**src/rtl/mult_share_arbiter.sv**
```systemverilog
// mult_share_arbiter: round-robin arbiter that lets two requesters share one
// external combinational 8x8 multiplier. A granted operand pair is registered
// onto mul_a/mul_b, held for SETTLE_CYCLES cycles, and then the product is
// captured and returned on a valid/ready response channel.
//
// Ports:
//   clk, rst_n                 clock, asynchronous active-low reset
//   req{0,1}_valid/_ready      operand handshake per requester (ready is combinational)
//   req{0,1}_a, req{0,1}_b     8-bit unsigned operands
//   mul_a, mul_b               registered operands to the shared multiplier
//   mul_prod                   combinational product from the shared multiplier
//   rsp_valid, rsp_ready       result handshake
//   rsp_id, rsp_prod           owner and value of the registered product
//   busy                       high whenever not idle
//   done_cnt                   wrapping count of completed responses
module mult_share_arbiter #(
  parameter int unsigned SETTLE_CYCLES = 1
) (
  input  logic        clk,
  input  logic        rst_n,
  input  logic        req0_valid,
  output logic        req0_ready,
  input  logic [7:0]  req0_a,
  input  logic [7:0]  req0_b,
  input  logic        req1_valid,
  output logic        req1_ready,
  input  logic [7:0]  req1_a,
  input  logic [7:0]  req1_b,
  output logic [7:0]  mul_a,
  output logic [7:0]  mul_b,
  input  logic [15:0] mul_prod,
  output logic        rsp_valid,
  input  logic        rsp_ready,
  output logic        rsp_id,
  output logic [15:0] rsp_prod,
  output logic        busy,
  output logic [7:0]  done_cnt
);

  typedef enum logic [1:0] {StIdle, StCalc, StResp} state_e;

  state_e      state_q, state_d;
  logic        last_grant_q, last_grant_d;
  logic [3:0]  cnt_q, cnt_d;
  logic [7:0]  mul_a_q, mul_a_d;
  logic [7:0]  mul_b_q, mul_b_d;
  logic        rsp_id_q, rsp_id_d;
  logic [15:0] rsp_prod_q, rsp_prod_d;
  logic [7:0]  done_cnt_q, done_cnt_d;
  logic        grant;

  always_ff @(posedge clk or negedge rst_n) begin
    if (!rst_n) begin
      state_q      <= StIdle;
      last_grant_q <= 1'b1;  // requester 0 wins the first tie
      cnt_q        <= '0;
      mul_a_q      <= '0;
      mul_b_q      <= '0;
      rsp_id_q     <= 1'b0;
      rsp_prod_q   <= '0;
      done_cnt_q   <= '0;
    end else begin
      state_q      <= state_d;
      last_grant_q <= last_grant_d;
      cnt_q        <= cnt_d;
      mul_a_q      <= mul_a_d;
      mul_b_q      <= mul_b_d;
      rsp_id_q     <= rsp_id_d;
      rsp_prod_q   <= rsp_prod_d;
      done_cnt_q   <= done_cnt_d;
    end
  end

  always_comb begin
    state_d      = state_q;
    last_grant_d = last_grant_q;
    cnt_d        = cnt_q;
    mul_a_d      = mul_a_q;
    mul_b_d      = mul_b_q;
    rsp_id_d     = rsp_id_q;
    rsp_prod_d   = rsp_prod_q;
    done_cnt_d   = done_cnt_q;
    req0_ready   = 1'b0;
    req1_ready   = 1'b0;
    // On a tie the requester that did not win last time goes; otherwise the lone one.
    grant        = (req0_valid && req1_valid) ? ~last_grant_q : req1_valid;

    unique case (state_q)
      StIdle: begin
        if (req0_valid || req1_valid) begin
          req0_ready   = ~grant;
          req1_ready   = grant;
          last_grant_d = grant;
          mul_a_d      = grant ? req1_a : req0_a;
          mul_b_d      = grant ? req1_b : req0_b;
          rsp_id_d     = grant;
          cnt_d        = 4'(SETTLE_CYCLES);
          state_d      = StCalc;
        end
      end
      StCalc: begin
        cnt_d = cnt_q - 4'd1;
        if (cnt_q == 4'd1) begin
          rsp_prod_d = mul_prod;
          state_d    = StResp;
        end
      end
      StResp: begin
        if (rsp_ready) begin
          done_cnt_d = done_cnt_q + 8'd1;
          state_d    = StIdle;
        end
      end
      default: state_d = StIdle;
    endcase
  end

  assign mul_a     = mul_a_q;
  assign mul_b     = mul_b_q;
  assign rsp_id    = rsp_id_q;
  assign rsp_prod  = rsp_prod_q;
  assign done_cnt  = done_cnt_q;
  assign rsp_valid = (state_q == StResp);
  assign busy      = (state_q != StIdle);

endmodule
```
**config.mk**
```make
export PLATFORM = asap7
export DESIGN_NAME = mult_share_arbiter
export DESIGN_NICKNAME = d
export VERILOG_FILES = /design/src/rtl/mult_share_arbiter.sv
export SDC_FILE = /design/constraint.sdc
export NUM_CORES = 1
export LEC_CHECK = 0
export ABC_CLOCK_PERIOD_IN_PS = 428
export BUFFER_PORTS_ARGS = -buffer_cell BUFx4_ASAP7_75t_R
export CORE_ASPECT_RATIO = 0.7
export CORE_MARGIN = 1
export CORE_UTILIZATION = 30
export CORNER = WC
export DETAILED_ROUTE_END_ITERATION = 10
export PLACE_DENSITY = 0.52
export SLEW_MARGIN = 20
export SYNTH_ARGS = -nofsm -noshare
export SYNTH_HDL_FRONTEND = slang
export SYNTH_SLANG_ARGS = --single-unit
```
**constraint.sdc**
```tcl
# times in ps, capacitances in fF
create_clock -name clk -period 428 [get_ports clk]
set_input_delay 0 -clock clk [delete_from_list [all_inputs] [get_ports clk]]
set_output_delay 0 -clock clk [all_outputs]
set_load 3 [all_outputs]
```
**asap7_excerpts/config.mk**
```make
# Some lines of asap7/config.mk
# The design's config.mk overrides what is set with ?=.
export DONT_USE_CELLS          = *x1p*_ASAP7* *xp*_ASAP7*
export DONT_USE_CELLS          += SDF* ICG*
export IO_PLACER_H             ?= M4
export IO_PLACER_V             ?= M5
export MIN_ROUTING_LAYER       ?= M2
export MIN_CLK_ROUTING_LAYER   ?= M4
export MAX_ROUTING_LAYER       ?= M7
```
**asap7_excerpts/tech.lef**
```lef
# Some lines of asap7/lef/asap7_tech_1x_201209.lef
LAYER M1
  TYPE ROUTING ;
  DIRECTION VERTICAL ;
  PITCH 0.036 ;
  WIDTH 0.018 ;
END M1
LAYER M2
  TYPE ROUTING ;
  DIRECTION HORIZONTAL ;
  WIDTH 0.018 ;
  PITCH 0.045 0.036 ;
END M2
LAYER M3
  TYPE ROUTING ;
  DIRECTION VERTICAL ;
  PITCH 0.036 ;
  WIDTH 0.018 ;
END M3
LAYER M4
  TYPE ROUTING ;
  DIRECTION HORIZONTAL ;
  PITCH 0.048 ;
  WIDTH 0.024 ;
END M4
LAYER M5
  TYPE ROUTING ;
  DIRECTION VERTICAL ;
  PITCH 0.048 ;
  WIDTH 0.024 ;
END M5
LAYER M6
  TYPE ROUTING ;
  DIRECTION HORIZONTAL ;
  PITCH 0.064 ;
  WIDTH 0.032 ;
END M6
LAYER M7
  TYPE ROUTING ;
  DIRECTION VERTICAL ;
  PITCH 0.064 ;
  WIDTH 0.032 ;
  TYPE ROUTING ;
  DIRECTION VERTICAL ;
END M7
# Some lines of asap7/lef/asap7sc7p5t_28_R_1x_220121a.lef
SITE asap7sc7p5t
  CLASS CORE ;
  SIZE 0.054 BY 0.270 ;
END asap7sc7p5t
```
**asap7_excerpts/setRC.tcl**
```tcl
# Some lines of asap7/setRC.tcl
# Resistance in kohm and capacitance in fF, per um of wire. Final timing uses extracted values instead.
set_layer_rc -layer M2 -resistance 4.62311E-02 -capacitance 1.84542E-01
set_layer_rc -layer M3 -resistance 3.63251E-02 -capacitance 1.53955E-01
set_layer_rc -layer M4 -resistance 2.03083E-02 -capacitance 1.89434E-01
set_layer_rc -layer M5 -resistance 1.93005E-02 -capacitance 1.71593E-01
set_layer_rc -layer M6 -resistance 1.18619E-02 -capacitance 1.76146E-01
set_layer_rc -layer M7 -resistance 1.25311E-02 -capacitance 1.47030E-01
set_wire_rc -signal -resistance 3.23151E-02 -capacitance 1.73323E-01
set_wire_rc -clock -resistance 5.13971E-02 -capacitance 1.44549E-01
```
**asap7_excerpts/cells.lib**
```liberty
/* An excerpt, not the whole library; the values are those that the flow read. Cells: for some kinds
   of gate, the type with the most instances after synthesis of the first run. Some cells of the
   worst setup path after layout of the first run are included. Delay tables are given for some arcs
   of that path. Where several tables fit an arc's edges, the slowest sets its delay; tables that
   set no delay on this path are left out. All files have the units and conditions of the first.
   Everything else is left out. */
/* asap7/lib/NLDM/asap7sc7p5t_AO_RVT_SS_nldm_211120.lib.gz */
library (asap7sc7p5t_AO_RVT_SS_nldm_211120) {
  delay_model : table_lookup;
  capacitive_load_unit (1,ff);
  leakage_power_unit : "1pW";
  time_unit : "1ps";
  voltage_unit : "1V";
  nom_temperature : 100;
  nom_voltage : 0.63;
  operating_conditions (PVT_0P63V_100C) {
    process : 1;
    temperature : 100;
    voltage : 0.63;
  }
  cell (AO21x1_ASAP7_75t_R) {
    area : 0.08748;
    leakage_power () {
      value : 1595.57;
    }
    pin (Y) {
      direction : output;
      function : "(A1 * A2) + (B)";
      max_capacitance : 46.08;
    }
    pin (A1) {
      direction : input;
      capacitance : 0.514506;
    }
    pin (A2) {
      direction : input;
      capacitance : 0.528252;
    }
    pin (B) {
      direction : input;
      capacitance : 0.529141;
    }
  }
}
/* asap7/lib/NLDM/asap7sc7p5t_INVBUF_RVT_SS_nldm_220122.lib.gz */
library (asap7sc7p5t_INVBUF_RVT_SS_nldm_211120) {
  lu_table_template (delay_template_7x7_x1) {
    variable_1 : input_net_transition;
    variable_2 : total_output_net_capacitance;
  }
  cell (BUFx2_ASAP7_75t_R) {
    area : 0.0729;
    pin (Y) {
      direction : output;
      function : "A";
      max_capacitance : 92.16;
      timing () {
        related_pin : "A";
        timing_sense : positive_unate;
        timing_type : combinational;
        cell_rise (delay_template_7x7_x1) {
          index_1 ("5, 10, 20, 40, 80, 160, 320");
          index_2 ("1.44, 2.88, 5.76, 11.52, 23.04, 46.08, 92.16");
          values ( \
            "24.4071, 29.7048, 39.3654, 58.0474, 95.0163, 168.819, 316.285", \
            "26.3042, 31.6256, 41.1868, 59.9505, 96.839, 170.67, 318.201", \
            "29.897, 35.1704, 44.8399, 63.53, 100.531, 174.337, 321.807", \
            "36.702, 41.9959, 51.6744, 70.2806, 107.291, 181.112, 328.579", \
            "46.8935, 52.3365, 62.1418, 80.8792, 117.768, 191.583, 339.081", \
            "60.9308, 66.7068, 76.5867, 95.437, 132.318, 205.994, 353.48", \
            "79.8397, 86.3696, 96.8407, 115.442, 152.355, 226.391, 373.977" \
          );
        }
      }
    }
    pin (A) {
      direction : input;
      capacitance : 0.5065;
    }
  }
  cell (INVx1_ASAP7_75t_R) {
    area : 0.04374;
    leakage_power () {
      value : 707.158;
    }
    pin (Y) {
      direction : output;
      function : "!A";
      max_capacitance : 46.08;
    }
    pin (A) {
      direction : input;
      capacitance : 0.578766;
    }
  }
}
/* asap7/lib/NLDM/asap7sc7p5t_OA_RVT_SS_nldm_211120.lib.gz */
library (asap7sc7p5t_OA_RVT_SS_nldm_211120) {
  lu_table_template (delay_template_7x7_x1) {
    variable_1 : input_net_transition;
    variable_2 : total_output_net_capacitance;
  }
  cell (OA22x2_ASAP7_75t_R) {
    area : 0.1458;
    pin (Y) {
      direction : output;
      function : "(A1 * B1) + (A1 * B2) + (A2 * B1) + (A2 * B2)";
      max_capacitance : 92.16;
      timing () {
        related_pin : "B2";
        timing_sense : positive_unate;
        timing_type : combinational;
        when : "(A1 * !A2 * !B1)";
        cell_rise (delay_template_7x7_x1) {
          index_1 ("5, 10, 20, 40, 80, 160, 320");
          index_2 ("1.44, 2.88, 5.76, 11.52, 23.04, 46.08, 92.16");
          values ( \
            "31.4648, 37.2901, 47.4062, 66.3334, 103.412, 177.211, 324.561", \
            "32.8616, 38.6748, 48.8001, 67.7337, 104.819, 178.62, 325.973", \
            "35.4772, 41.279, 51.4133, 70.3485, 107.433, 181.237, 328.582", \
            "40.4929, 46.2684, 56.389, 75.285, 112.381, 186.24, 333.597", \
            "48.5959, 54.5638, 64.8224, 83.8549, 120.969, 194.771, 342.141", \
            "60.5253, 66.7739, 77.3063, 96.4259, 133.975, 207.539, 354.907", \
            "77.0995, 83.9016, 94.9989, 114.375, 151.663, 225.798, 373.106" \
          );
        }
      }
    }
    pin (A1) {
      direction : input;
      capacitance : 0.505509;
    }
    pin (A2) {
      direction : input;
      capacitance : 0.543659;
    }
    pin (B1) {
      direction : input;
      capacitance : 0.46075;
    }
    pin (B2) {
      direction : input;
      capacitance : 0.51334;
    }
  }
}
/* asap7/lib/NLDM/asap7sc7p5t_SEQ_RVT_SS_nldm_220123.lib */
library (asap7sc7p5t_SEQ_RVT_SS_nldm_220123) {
  cell (DFFASRHQNx1_ASAP7_75t_R) {
    area : 0.37908;
    leakage_power () {
      value : 4004.39;
    }
    pin (QN) {
      direction : output;
      function : "IQN";
      max_capacitance : 46.08;
    }
    pin (CLK) {
      direction : input;
      capacitance : 0.433982;
    }
    pin (D) {
      direction : input;
      capacitance : 0.527811;
    }
    pin (RESETN) {
      direction : input;
      capacitance : 0.704025;
    }
    pin (SETN) {
      direction : input;
      capacitance : 1.02641;
    }
    ff (IQN,IQNN) {
      clear : "!SETN";
      clocked_on : "CLK";
      next_state : "!D";
      preset : "!RESETN";
    }
  }
}
/* asap7/lib/NLDM/asap7sc7p5t_SIMPLE_RVT_SS_nldm_211120.lib.gz */
library (asap7sc7p5t_SIMPLE_RVT_SS_nldm_211120) {
  lu_table_template (delay_template_7x7_x1) {
    variable_1 : input_net_transition;
    variable_2 : total_output_net_capacitance;
  }
  cell (NAND2x2_ASAP7_75t_R) {
    area : 0.1458;
    pin (Y) {
      direction : output;
      function : "(!A) + (!B)";
      max_capacitance : 92.16;
      timing () {
        related_pin : "A";
        timing_sense : negative_unate;
        timing_type : combinational;
        cell_rise (delay_template_7x7_x1) {
          index_1 ("5, 10, 20, 40, 80, 160, 320");
          index_2 ("1.44, 2.88, 5.76, 11.52, 23.04, 46.08, 92.16");
          values ( \
            "14.9788, 19.7408, 29.1277, 47.7103, 84.7072, 158.603, 306.278", \
            "16.5753, 21.4107, 30.8339, 49.3791, 86.3602, 160.253, 307.951", \
            "20.1572, 24.9434, 34.3372, 53.0471, 89.985, 163.855, 311.448", \
            "26.9107, 32.4294, 42.0363, 60.6491, 97.5008, 171.612, 319.225", \
            "36.1558, 43.7543, 56.1302, 75.4847, 112.696, 186.399, 333.479", \
            "49.1824, 59.5327, 76.3554, 102.763, 143.117, 216.346, 364.073", \
            "67.3829, 81.1114, 104.489, 140.432, 195.75, 278.498, 424.51" \
          );
        }
      }
    }
    pin (A) {
      direction : input;
      capacitance : 1.79122;
    }
    pin (B) {
      direction : input;
      capacitance : 1.91095;
    }
  }
  cell (NOR2x1_ASAP7_75t_R) {
    area : 0.08748;
    leakage_power () {
      value : 1352.53;
    }
    pin (Y) {
      direction : output;
      function : "(!A * !B)";
      max_capacitance : 46.08;
    }
    pin (A) {
      direction : input;
      capacitance : 0.940205;
    }
    pin (B) {
      direction : input;
      capacitance : 0.955654;
    }
  }
  cell (XNOR2x2_ASAP7_75t_R) {
    area : 0.16038;
    leakage_power () {
      value : 3279.96;
    }
    pin (Y) {
      direction : output;
      function : "(A * B) + (!A * !B)";
      max_capacitance : 92.16;
    }
    pin (A) {
      direction : input;
      capacitance : 0.902191;
    }
    pin (B) {
      direction : input;
      capacitance : 0.858791;
    }
  }
}
```
# Use of the excerpt's cells after synthesis of the first run
# synth_cell_usage
cell,n,total_area_um2
DFFASRHQNx1,48,18.196
INVx1,46,2.012
AO21x1,26,2.274
NOR2x1,22,1.925
XNOR2x2,6,0.962
OA22x2,4,0.583
BUFx2,4,0.292
NAND2x2,1,0.146
types not in the excerpt (21),47,6.036
all cells,204,32.426

# Worst setup path after layout of the first run, arc by arc
# With extracted wires. A load is pins plus wire; the timer also models wire resistance, so a delay can differ from the table's value at that load.
# layout_launch
path_type,flip-flop to flip-flop
launch_clk_at_ps,82.9
# layout_path_arcs
cell,pins,edges,input_wire_delay_ps,input_slew_ps,load_fF,cell_delay_ps
DFFASRHQNx1,CLK to QN,rise to fall,0.0,41.0,4.84,130.3
NAND2x2,A to Y,fall to rise,0.6,82.7,5.20,54.0
BUFx2,A to Y,rise to rise,0.6,62.7,0.63,39.4
OR2x2,A to Y,rise to rise,0.1,13.0,12.61,64.9
AO21x1,B to Y,rise to rise,3.4,101.5,0.69,41.3
OA22x2,B2 to Y,rise to rise,0.0,17.6,0.55,31.3
BUFx2,A to Y,rise to rise,0.0,13.1,0.64,24.5
# layout_path_end
t_arrival_ps,473.4
t_required_ps,485.1
path_slack_ps,11.6

==> results of run 1 <==
## critical path: stages, from the launching register on
cell and delay, ps:
DFFASRHQNx1 130, NAND2x2 54, BUFx2 39, OR2x2 65
AO21x1 41, OA22x2 31, BUFx2 24
## through the flow
stage | setup TNS, ps | setup slack (ps) | utilization | instances
after global routing | 0 | 0.0605 | 0.527 | 519
after detailed placement | 0 | 36.0 | 0.442 | 405
after CTS | -2.86 | -2.86 | 0.521 | 510
after global placement | 0 | 40.0 | 0.442 | 405
after floorplan | 0 | 51.2 | - | 251
final | 0 | 11.6 | 0.527 | 519
## cells by family (layout without fill, tap and decap cells)
family,count (synthesis),after routing,share of synthesized area
buf+inv,55,261,0.0872
flops,48,48,0.561
compound gates,47,47,0.171
simple gates,45,45,0.138
xor+xnor,8,8,0.0405
other cells,1,48,0.00135
## placed cells by master, fill, tap and decap left out, types with 2 or more instances in the layout
cell type,instances
AO222x2,12
OR3x1,2
DFFASRHQNx1,48
NOR2x2,2
BUFx2,106
BUFx4,102
INVx1,46
OR2x2,3
AO21x1,26
XNOR2x2,6
TIEHIx1,48
OR5x1,2
OA22x2,4
BUFx6f,2
OAI21x1,3
XNOR2x1,2
NOR2x1,21
AND2x2,6
OR4x1,2
## per-layer routing
layer,part of all wire,vias to the layer above
M1,-,1115
M2,0.42,1490
M3,0.44,155
M4,0.081,68
M5,0.059,0
M6,0,0
M7,0,-
## flip-flops by register name, indices dropped and copies added, names as in the netlist
name	flops
rsp_id	1
mul_a	8
last_grant_q	1
mul_b	8
cnt_q	4
rsp_prod	16
state_q	2
done_cnt	8
## area by class of cell
cell class,instances,share of cell area
Clock buffer,6,0.0131
Inverter,47,0.0379
Multi-Input combinational cell,100,0.209
Timing Repair Buffer,206,0.332
Tie cell,48,0.0385
Tap cell,62,0.0331
Sequential cell,48,0.334
Clock inverter,2,0.00294
## power by group through the flow
stage          clock network [W]  registers (W)  logic [W]
2_1_floorplan                  0       0.000205   0.000204
3_3_place_gp                   0       0.000211   0.000303
3_5_place_dp                   0       0.000211   0.000305
4_1_cts                0.0000621       0.000208   0.000338
5_1_grt                0.0000646       0.000210   0.000361
6_report               0.0000599       0.000206   0.000344
## path summary, 6_finish.rpt
kind                                   start            to  slack, ps
worst max-delay path              state_q[1]      mul_a[5]         12
worst min-delay path            mul_prod[15]  rsp_prod[15]          5
worst max register to register    state_q[1]      mul_a[5]         12
worst min register to register      cnt_q[2]      cnt_q[2]         98
max in group asynchronous              rst_n  last_grant_q        337
min in group asynchronous              rst_n  rsp_prod[10]         20
## what timing repair did
item,in CTS,in global routing
hold endpoints to repair,82,2
setup buffers,0,7
gates cloned,0,0
hold buffers,97,2
endpoints found under the setup margin,1,1
pin swaps,0,2
==> summary by stage, run 1 <==
Die
The die span in y is 10.7 microns. The floorplan step defined a die boundary enclosing roughly 150 sq um. For this configuration, the core starts out at a cell density of 0.313. The count of standard-cell rows is 31. 98 I/O pins were placed. Measured along the x axis, the die boundary spans 14.4 microns.

The core region is 104 sq um.

Placement
During placement, the flow inserted port buffers numbering 97. The congestion estimate from routability-driven global placement came to 0.523. Once placement finished, the instance area stood at 45.8 sq um. The half-perimeter wire length after detailed placement is 541 microns.

Clock tree
The clock passes through at most 2 buffers. The tree is rooted in a BUFx4. The clock network latency to the later pin of the worst-skew pair is 83 ps. The clock sink count is between 40 and 50. The clock tree from TritonCTS is built. The clock-pin slew reported for the worst setup and hold paths after clock tree synthesis is roughly 41 ps. The number of clock buffers added by TritonCTS is 5.

The H-tree was split into 2 levels.

Final layout
In the final layout, flip-flops and latches occupy 18.2 sq um. With fillers left out, the area of the finished cells amounts to 54.6 sq um. The diode insertion count for antenna repair is 0.

The area growth from synthesis to layout is 68.3%. The number of fillers in the final layout is 586. The net count of the finished layout is 509. In the final layout, the multi-input gates occupy 11.4 sq um. In the final layout, the share of cells above drive strength 1 is 0.551.

Route
The via count normalized by instance count is 5.45. Summed over all layers, the routed wires come to 767 microns. After detailed routing, the number of remaining DRC violations is 0. The number of DRC violations after detailed-routing iteration 0 is 56. In the final routing, the length of wire on M2 measures around 320 microns. The number of vias after detailed routing is around 2800. After detailed routing, the M4 layer carries 62 microns of wire. The first detailed-routing pass ran for 4 iterations. The detail route stage leaves a number of antenna-violating nets equal to 0. The M3 layer wire length in the routed design is around 340 microns. The per-cell routed wire length is 1.48 microns.

STA
The final number of max-transition violations was 0. The achievable clock frequency is 2.40 GHz. The final clock period utilization by the worst path is 0.973. The clock period minus final worst setup slack is 416 ps. The final worst hold slack is 4.86 ps. The worst relative slew slack is 0.677. The number of hold-slack violations in the final timing report is 0. The transition at the pin with the smallest max-transition slack is slightly above 100 ps.

Setup repair after global routing left no endpoint under its margin. Setup violations remaining at the end of the flow were counted as 0. Clock skew on the completed layout was measured at 5.09 ps.

Logic synthesis
Of all flip-flops after synthesis, the portion carrying an async set or reset was 1.00. The largest total area in the synthesized netlist belongs to DFFASRHQNx1. The post-synthesis average cell area is 0.159 sq um. The top-area cell type share of the netlist area is 0.561. The synthesized design contains 48 register bits. The number of synthesis warnings is 1. In this run the cell area of the synthesized design comes to 32.4 sq um. Synthesis handed over a netlist of 204 instances. Ranked by total cell area, the synthesized netlist is headed by DFFASRHQNx1, AO21x1, AO222x2.

By count the netlist is led by DFFASRHQNx1, INVx1, AO21x1, NOR2x1, AO222x2. The most common cell in the synthesized netlist is DFFASRHQNx1. The share of the Yosys chip area taken by registers is 0.561. The count of different cell masters after synthesis is 29.

Among all flip-flop cells after synthesis, the most frequent one is DFFASRHQNx1.

Pwr
The internal portion of the total power is 0.000390 W. The power share of the clock group is 0.098. Summed over all cells, the static leakage comes to 565 nW. The peak supply drop is 2.32 mV. In this run the power density over the cells is 11200 nW/um^2. Of the total power, combinational logic draws 0.564.

The sequential cell fraction of total power is 0.338. The net load switching power is 0.000219 W. The total power is 0.000610 W. The share of total power consumed by net switching is 0.359.

Global routing
The fraction of M4 tracks used by global routing is 0.0286. The global-route wire length before repair is 1.25 mm. Summed over all layers, the global routing overflow is 0. The M3 layer usage reported by global route is 0.112. The via count of the first global-routing pass is about 2800.

The pin count of the biggest net entering global routing is between 40 and 50. For this run, global-route usage on M2 was measured as 0.143. In this run the most used layer during global routing was M2. The total global routing track utilization is 0.0625.

Run status
The flow ran to the end, and the final reports show no timing, DRC or antenna violations.

Critical path
The endpoint arrival time on the critical path is between 400 and 500 ps. Data on the critical path is required at its endpoint by roughly 490 ps. The sort of element at the start of the critical path is a flip-flop.

The classification of the worst setup path is flip-flop to flip-flop. The worst setup path is captured at a flip-flop. In this run the worst path has a maximum fanout of 18. The worst register-to-register path has a depth of 6.

Flow run
The tool flagged a number of max-cap violations equal to 0.

Hold path
The worst hold path was traced through 4 stages. The classification of the worst-slack hold path is input port to flip-flop.
Note: power is estimated with default switching activity, not from simulation.
==> inputs of run 2 (changes only) <==
CORE_UTILIZATION = 25   (was 30)
PLACE_DENSITY = 0.55   (was 0.52)
==> run 2 against run 1 <==
Net effect:
- sequential power is essentially flat
- cell count shrank 0.39%
- die area grew 17%
- utilization shrank 9.3 points
- register-to-register slack gained 32 ps
- sequential share of layout area grew 0.32 points
- design area shrank 0.96%
- power shrank 1.3%
- fmax grew 1.9%
- largest power group unchanged
- hold slack lost 0.86 ps
- critical path type is now flip-flop to output pin
- highest routed layer unchanged
==> summary by stage, run 2 (synthesis results as in run 1) <==
Route
The per-cell routed wire length was 1.55 microns (+4.6%). The M3 layer wire length in the routed design is 340 microns (+0.29%). The number of vias after detailed routing is 2848 (+0.71%).

The number of optimization iterations in the first detailed-route pass is 3 (-1). The detailed-routing wirelength on M2 is 337 microns (+5.3%). The total length of routed wires is 799 microns (+4.2%).

The routed wire length on M4 is 74 microns (+19%). The via count normalized by instance count is 5.51 (+1.1%). The number of DRC violations after detailed-routing iteration 0 is 67 (+20%). The post-route antenna net violation count is 0 (unchanged).

The post-detailed-route DRC marker count is 0 (unchanged).

Critical path
The largest fanout on the critical path is 13 (-5). The peak per-stage delay on the critical path came to 98 ps (-32 ps). The required arrival time at the worst endpoint came to 428 ps (-57 ps). The sort of element at the start of the critical path is a flip-flop. The worst setup path is captured at an output pin. The kind of cell with the highest combined delay along the critical path is simple AND/OR/NAND/NOR gates. The endpoint arrival time on the critical path came to 409 ps (-65 ps).

The critical path goes through BUFx2 > NAND2x2 > NOR2x2 > AND2x4 > BUFx4. The number of buffer and inverter instances along the worst setup path is 2 (unchanged). The cell type of the slowest stage on the worst timing path is DFFASRHQNx1.

The classification of the worst setup path is flip-flop to output pin.

STA
The transition at the pin with the smallest max-transition slack is 103 ps (+0.0647 ps). The setup clock skew after layout is 4.69 ps (-0.393 ps). The final number of max-transition violations is 0 (unchanged). The number of hold-slack violations in the final timing report came to 0 (unchanged). The achievable clock frequency is 2.45 GHz (+1.9%). The clock period minus final worst setup slack is 409 ps (-7.71 ps).

The final clock period utilization by the worst path was 0.955 (-0.0180). Setup repair after global routing left no endpoint under its margin. The accumulated negative setup slack is 0 ps (unchanged). The number of failing setup endpoints in the final timing report came to 0 (unchanged).

The worst relative slew slack came to 0.677 (about the same).

Final layout
The flip-flop count of the largest register after layout came to 16 (unchanged). The total non-filler cell area in the finished layout is 54.0 sq um (-0.96%). In the layout the commonest cells are BUFx4, BUFx2, DFFASRHQNx1, TIEHIx1, INVx1. The number of fillers in the final layout is 620 (+5.8%). The fraction of layout cells with a size suffix above 1 was 0.543 (-0.00799). The non-filler instance count after layout is 517 (-0.39%). The net count of the finished layout came to 501 (-1.6%). The register cell area after layout is 18.2 sq um (unchanged). The most common cell after layout, fill and taps aside is BUFx4. The diode insertion count for antenna repair is 0 (unchanged). The signed area change from the synthesized netlist to the final layout is 66.6%. The multi-input gate area in the final layout came to 11.4 sq um (unchanged). The core occupancy in the finished layout is 0.434 (-0.0929).

Clock tree
The H-tree depth was 2 (unchanged). The cell sitting at the root of the clock tree is a BUFx4. The clock sink count is 48 (unchanged). The maximum buffer depth of the clock tree was 2 (unchanged).

The clock-pin slew reported for the worst setup and hold paths after clock tree synthesis came to 38 ps (-3 ps). The total CTS buffers is 5 (unchanged). The clock tree from TritonCTS is built. The clock network latency to the later pin of the worst-skew pair is 82 ps (about the same).

Global routing
The pin count of the biggest net entering global routing was 49 (unchanged). The via count of the first global-routing pass was 2830 (+1.3%). The total congestion overflow after global routing is 0 (unchanged). The global-route wire length before repair is 1.32 mm (+6.2%). The total global routing track utilization is 0.0562 (-0.00638).

Pwr
The peak supply drop is 2.53 mV (+9.1%). The total power is 0.000602 W (-1.3%). The power density relative to cell area was 11100 nW/um^2 (-0.36%). The leakage power total was 551 nW (-2.6%).

Die
The area of the die is 180 sq um (+17%). The initial cell density of the core is 0.261 (-0.0527). The area of the core was 124 sq um (+20%). The die span in x is 15.6 microns (+8.2%).

The count of standard-cell rows came to 34 (+9.7%). The die span in y is 11.5 microns (+7.8%). The number of top-level pins was 98 (unchanged).

Placement
The total placed cells including tap cells was 411 (+1.5%). The half-perimeter wire length after detailed placement came to 548 microns (+1.2%). The routability congestion estimate came to 0.533 (+1.9%). The count of port buffers added during placement is 97 (unchanged). The area after detailed placement was 45.9 sq um (+0.22%).

Hold path
The worst hold path belongs to the class input port to flip-flop.

Flow run
The reported max-cap violation count is 0 (unchanged).

Run status
The flow ran to the end, and the final reports show no timing, DRC or antenna violations.
run 2: final cells by class:
cell class | count | area share
clock buffer | 8 | 0.0154
inverter | 47 | 0.0383
multi-input combinational | 100 | 0.211
sequential | 48 | 0.337
tap | 68 | 0.0367
tie | 48 | 0.0389
timing repair buffer | 198 | 0.323
run 2: power breakdown:
group | internal (W) | switching (W)
sequential | 0.000173 | 0.0000308
combinational | 0.000186 | 0.000153
clock | 0.0000262 | 0.0000313
total | 0.000386 | 0.000215
run 2: metal layers:
metal  GRT usage  vias to the layer above  share of wire
M4        0.0236                       55          0.093
M1             -                     1099              -
M5        0.0219                        0          0.059
M6             0                        0              0
M2         0.133                     1513           0.42
M7             0                        -              0
M3        0.0998                      181           0.43
run 2: through the flow:
step,hold slack (ps),worst slack [ps]
global route,1.73,1.08
CTS,1.39,17.1
global placement,48.1,59.1
finish,4.01,19.3
detailed placement,48.0,57.0
floorplan,-42.8,51.2
run 2: final timing paths:
| check | from | end | cells after the start | slack (ps) |
|---|---|---|---|---|
| min reg2reg | cnt_q[2] | cnt_q[2] | 1 | 100 |
| min in group asynchronous | rst_n | rsp_prod[0] | 5 | 22 |
| max | state_q[1] | req0_ready | 5 | 19 |
| max reg2reg | state_q[1] | mul_a[6] | 6 | 44 |
| max in group asynchronous | rst_n | last_grant_q | 5 | 341 |
| min | req1_valid | cnt_q[0] | 4 | 4 |
run 2: repair_timing:
item                                    in CTS  in global routing
setup buffers                                2                  0
endpoints found under the setup margin       2                  0
hold buffers                                96                  0
hold endpoints to repair                    82                  0
run 2: worst min-delay path: stages:
cell	delay, ps
BUFx4	37
NOR2x1	20
AO21x1	37
AOI22x1	17
==> inputs of run 3 (changes only) <==
ABC_AREA = 1   (was unset)
PLACE_DENSITY = 0.53   (was 0.55)
==> run 3 against run 2 <==
Net effect:
- global-route usage fell by 0.10 points
- utilization decreased by 4.4 points
- routed wire length is 20% higher
- cell count up 20%
- register-to-register slack lost 5 ps
- design area increased by 17%
- critical path depth down 1
- via count grew 18%
- non-clock buffer count up 12
- hold slack got worse by 0.11 ps
- fmax increased by 3.8%
- die area up 24%
==> summary by stage, run 3 <==
Clock tree
The total CTS buffers is 5 (unchanged). The clock sink count is 48 (unchanged). The clock tree from TritonCTS is built.

The clock-pin slew reported for the worst setup and hold paths after clock tree synthesis is 40 ps (+2 ps). The clock network latency to the later pin of the worst-skew pair came to 83 ps (+2 ps). The H-tree depth is 2 (unchanged). The maximum buffer depth of the clock tree is 2 (unchanged).

The buffer type at the clock tree root is BUFx4.

Placement
The half-perimeter wire length after detailed placement came to 698 microns (+27%). The total placed cells including tap cells is 508 (+24%). The routability congestion estimate was 0.526 (-1.4%). The count of port buffers added during placement was 97 (unchanged). The worst slack at placement came to 49.6 ps (-7.39 ps).

Final layout
The net count of the finished layout is 596 (+19%). The signed area change from the synthesized netlist to the final layout is 51.6%. The fraction of layout cells with a size suffix above 1 is 0.436 (-0.107).

Leaving out fill and tap cells, the most frequent cell in the layout is BUFx2. The flip-flop count of the largest register after layout came to 16 (unchanged). The number of fillers in the final layout is 851 (+37%). The diode insertion count for antenna repair was 0 (unchanged). In the layout the commonest cells are BUFx2, BUFx4, INVx1, DFFASRHQNx1, TIEHIx1. The core occupancy in the finished layout was 0.390 (-0.0438). The non-filler instance count after layout is 621 (+20%).

STA
The final clock period utilization by the worst path is 0.920 (-0.0347). The final number of max-transition violations is 0 (unchanged). The number of hold-slack violations in the final timing report was 0 (unchanged). The number of failing setup endpoints in the final timing report was 0 (unchanged).

The final setup slack of the worst path is 34.2 ps (+14.9 ps). The worst relative slew slack is 0.613 (-0.0637). The accumulated negative setup slack is 0 ps (unchanged). The setup clock skew after layout was 4.71 ps (+0.0139 ps). The final worst hold slack came to 3.89 ps (-0.114 ps).

The achievable clock frequency is 2.54 GHz (+3.8%). The clock period minus final worst setup slack is 394 ps (-14.9 ps). The transition at the pin with the smallest max-transition slack is 124 ps (+20.4 ps). Setup repair after global routing left no endpoint under its margin.

Critical path
The worst setup path is launched from a flip-flop. The required arrival time at the worst endpoint is 428 ps (about the same). The dominant delay contributor by cell family on the critical path is simple AND/OR/NAND/NOR gates. The slack of the worst reg-to-reg path is 39 ps (-5 ps).

The critical path is of the flip-flop to output pin type. Walking the worst path, the cells encountered are NAND2x2 > NOR2x2 > AND2x2 > BUFx4. The peak per-stage delay on the critical path is 122 ps (+24 ps).

The cell type of the slowest stage on the worst timing path is DFFASRHQNx1. The endpoint arrival time on the critical path is 394 ps (-15 ps). In this run the critical register-to-register path is captured at mul_b[2].

The launch point of the worst reg-to-reg path is state_q[1]. The kind of capture point of the worst setup path is an output pin. The number of cells traversed by the worst register-to-register path is 6 (unchanged). The number of buffer and inverter instances along the worst setup path was 1 (-1).

The largest fanout on the critical path is 9 (-4).

Logic synthesis
DFFASRHQNx1 takes more of the synthesized area than any other cell. The most used flip-flop cell after synthesis is DFFASRHQNx1. The number of synthesis warnings is 1 (unchanged). The top-area cell type share of the netlist area is 0.436 (-0.125). The async set or reset register ratio after synthesis was 1.00 (unchanged). The count of different cell masters after synthesis is 29 (unchanged). The synthesis-stage register bit count is 48 (unchanged). The cell area after technology mapping was 41.7 sq um (+29%).

The part of the Yosys area used for sequential elements is 0.436 (-0.125). The number of cells produced by synthesis is 294 (+44%). The dominant cell by count in the synthesized netlist is INVx1. After synthesis, the most frequently instantiated cells are INVx1, DFFASRHQNx1, NAND2x1, OAI21x1, AOI21x1. The post-synthesis average cell area is 0.142 sq um (-11%). Sorting the synthesized cells by area gives the leading types as DFFASRHQNx1, OAI21x1, NAND2x1.

Route
The total length of routed wires came to 958 microns (+20%). The via count normalized by instance count is 5.43 (-1.5%). The per-cell routed wire length came to 1.54 microns (-0.18%).

The number of vias after detailed routing is 3371 (+18%). The number of optimization iterations in the first detailed-route pass was 2 (-1). The post-detailed-route DRC marker count was 0 (unchanged). The number of DRC violations after detailed-routing iteration 0 was 50 (-25%). The post-route antenna net violation count is 0 (unchanged).

Die
The count of standard-cell rows is 39 (+15%). The die span in x is 17.4 microns (+12%). The area of the die is 223 sq um (+24%).

The die span in y is 12.8 microns (+11%). The initial cell density of the core came to 0.257 (-0.00312). The number of top-level pins is 98 (unchanged). The area of the core is 162 sq um (+30%).

Pwr
The peak supply drop is 3.10 mV (+23%). The share of total power consumed by net switching is 0.435 (+0.0774). The combinational fraction of design power is 0.630 (+0.065). The design internal power came to 0.000383 W (-0.75%).

The net load switching power was 0.000296 W (+37%). The sequential cell fraction of total power is 0.279 (-0.060). The leakage power total is 626 nW (+14%). The power density relative to cell area was 10700 nW/um^2 (-3.6%).

The power share of the clock group is 0.091 (-0.005).

Hold path
The worst hold path depth was 5 (+1). The classification of the worst-slack hold path is input port to flip-flop. The startpoint of the most critical hold path is rsp_ready. For hold timing, the worst endpoint is state_q[1].

Run status
The flow ran to the end, and the final reports show no timing, DRC or antenna violations.

Flow run
The reported max-cap violation count was 0 (unchanged).

Global routing
The global-route wire length before repair is 1.60 mm (+21%). The pin count of the biggest net entering global routing was 48 (-2.0%). The total congestion overflow after global routing is 0 (unchanged).

The via count of the first global-routing pass came to 3432 (+21%). The total global routing track utilization is 0.0551 (-0.00105).
-- run 3: final cells by class --
class                           instances  area, sq um  area share
Tie cell                               48         2.10      0.0332
Multi-Input combinational cell        164         18.4       0.291
Tap cell                               78         2.27      0.0359
Inverter                               66         3.00      0.0475
Timing Repair Buffer                  210         18.4       0.291
Clock buffer                            7        0.860      0.0136
Sequential cell                        48         18.2       0.288
-- run 3: worst reg2reg max path: stages, from the launching register on --
cell and delay (ps):
DFFASRHQNx1 122, NAND2x2 40, NOR2x2 52, INVx6 65, NAND2x1 35, OAI21x1 16, BUFx2 33
-- run 3: through the flow --
stage | instance area, sq um | power [W]
finish | 63.3 | 0.000679
global route | 63.3 | 0.000712
CTS | 63.1 | 0.000687
detailed placement | 54.6 | 0.000588
global placement | 54.6 | 0.000586
floorplan | 43.8 | 0.000492
-- run 3: power by group through the flow --
stage | Combinational, W | Clock (W) | Sequential, W
6_report | 0.000428 | 0.0000616 | 0.000190
5_1_grt | 0.000452 | 0.0000670 | 0.000193
4_1_cts | 0.000432 | 0.0000642 | 0.000190
3_5_place_dp | 0.000393 | 0 | 0.000195
3_3_place_gp | 0.000391 | 0 | 0.000195
2_1_floorplan | 0.000302 | 0 | 0.000190
-- run 3: what timing repair did --
| action | in CTS | in global routing |
|---|---|---|
| endpoints found under the setup margin | 1 | 0 |
| hold buffers | 104 | 2 |
| setup buffers | 1 | 0 |
| hold endpoints to repair | 83 | 2 |
-- run 3: metal layers --
layer  track usage  routed length [microns]
M2           0.125                      396
M3           0.102                      422
M4          0.0269                       94
M5          0.0175                       45
M6               0                        0
M7               0                        0
-- run 3: cell families (layout without fill, tap and decap cells) --
group,after synthesis,after routing,share of synthesized area
XOR/XNOR,4,4,0.0154
AO/OA/AOI/OAI,73,73,0.202
other,1,48,0.00105
AND/OR/NAND/NOR,87,87,0.224
buffers and inverters,81,283,0.121
flip-flops,48,48,0.436
-- run 3: worst max-delay path by stage --
stage | from | endpoint | slack [ps] | cells past startpoint
6_report | state_q[1] | req0_ready | 34 | 4
5_1_grt | state_q[1] | req0_ready | 13 | 4
4_1_cts | state_q[1] | req0_ready | 29 | 4
3_5_place_dp | state_q[1] | done_cnt[6] | 50 | 4
3_3_place_gp | state_q[1] | done_cnt[6] | 64 | 4
2_1_floorplan | state_q[1] | done_cnt[6] | 79 | 4
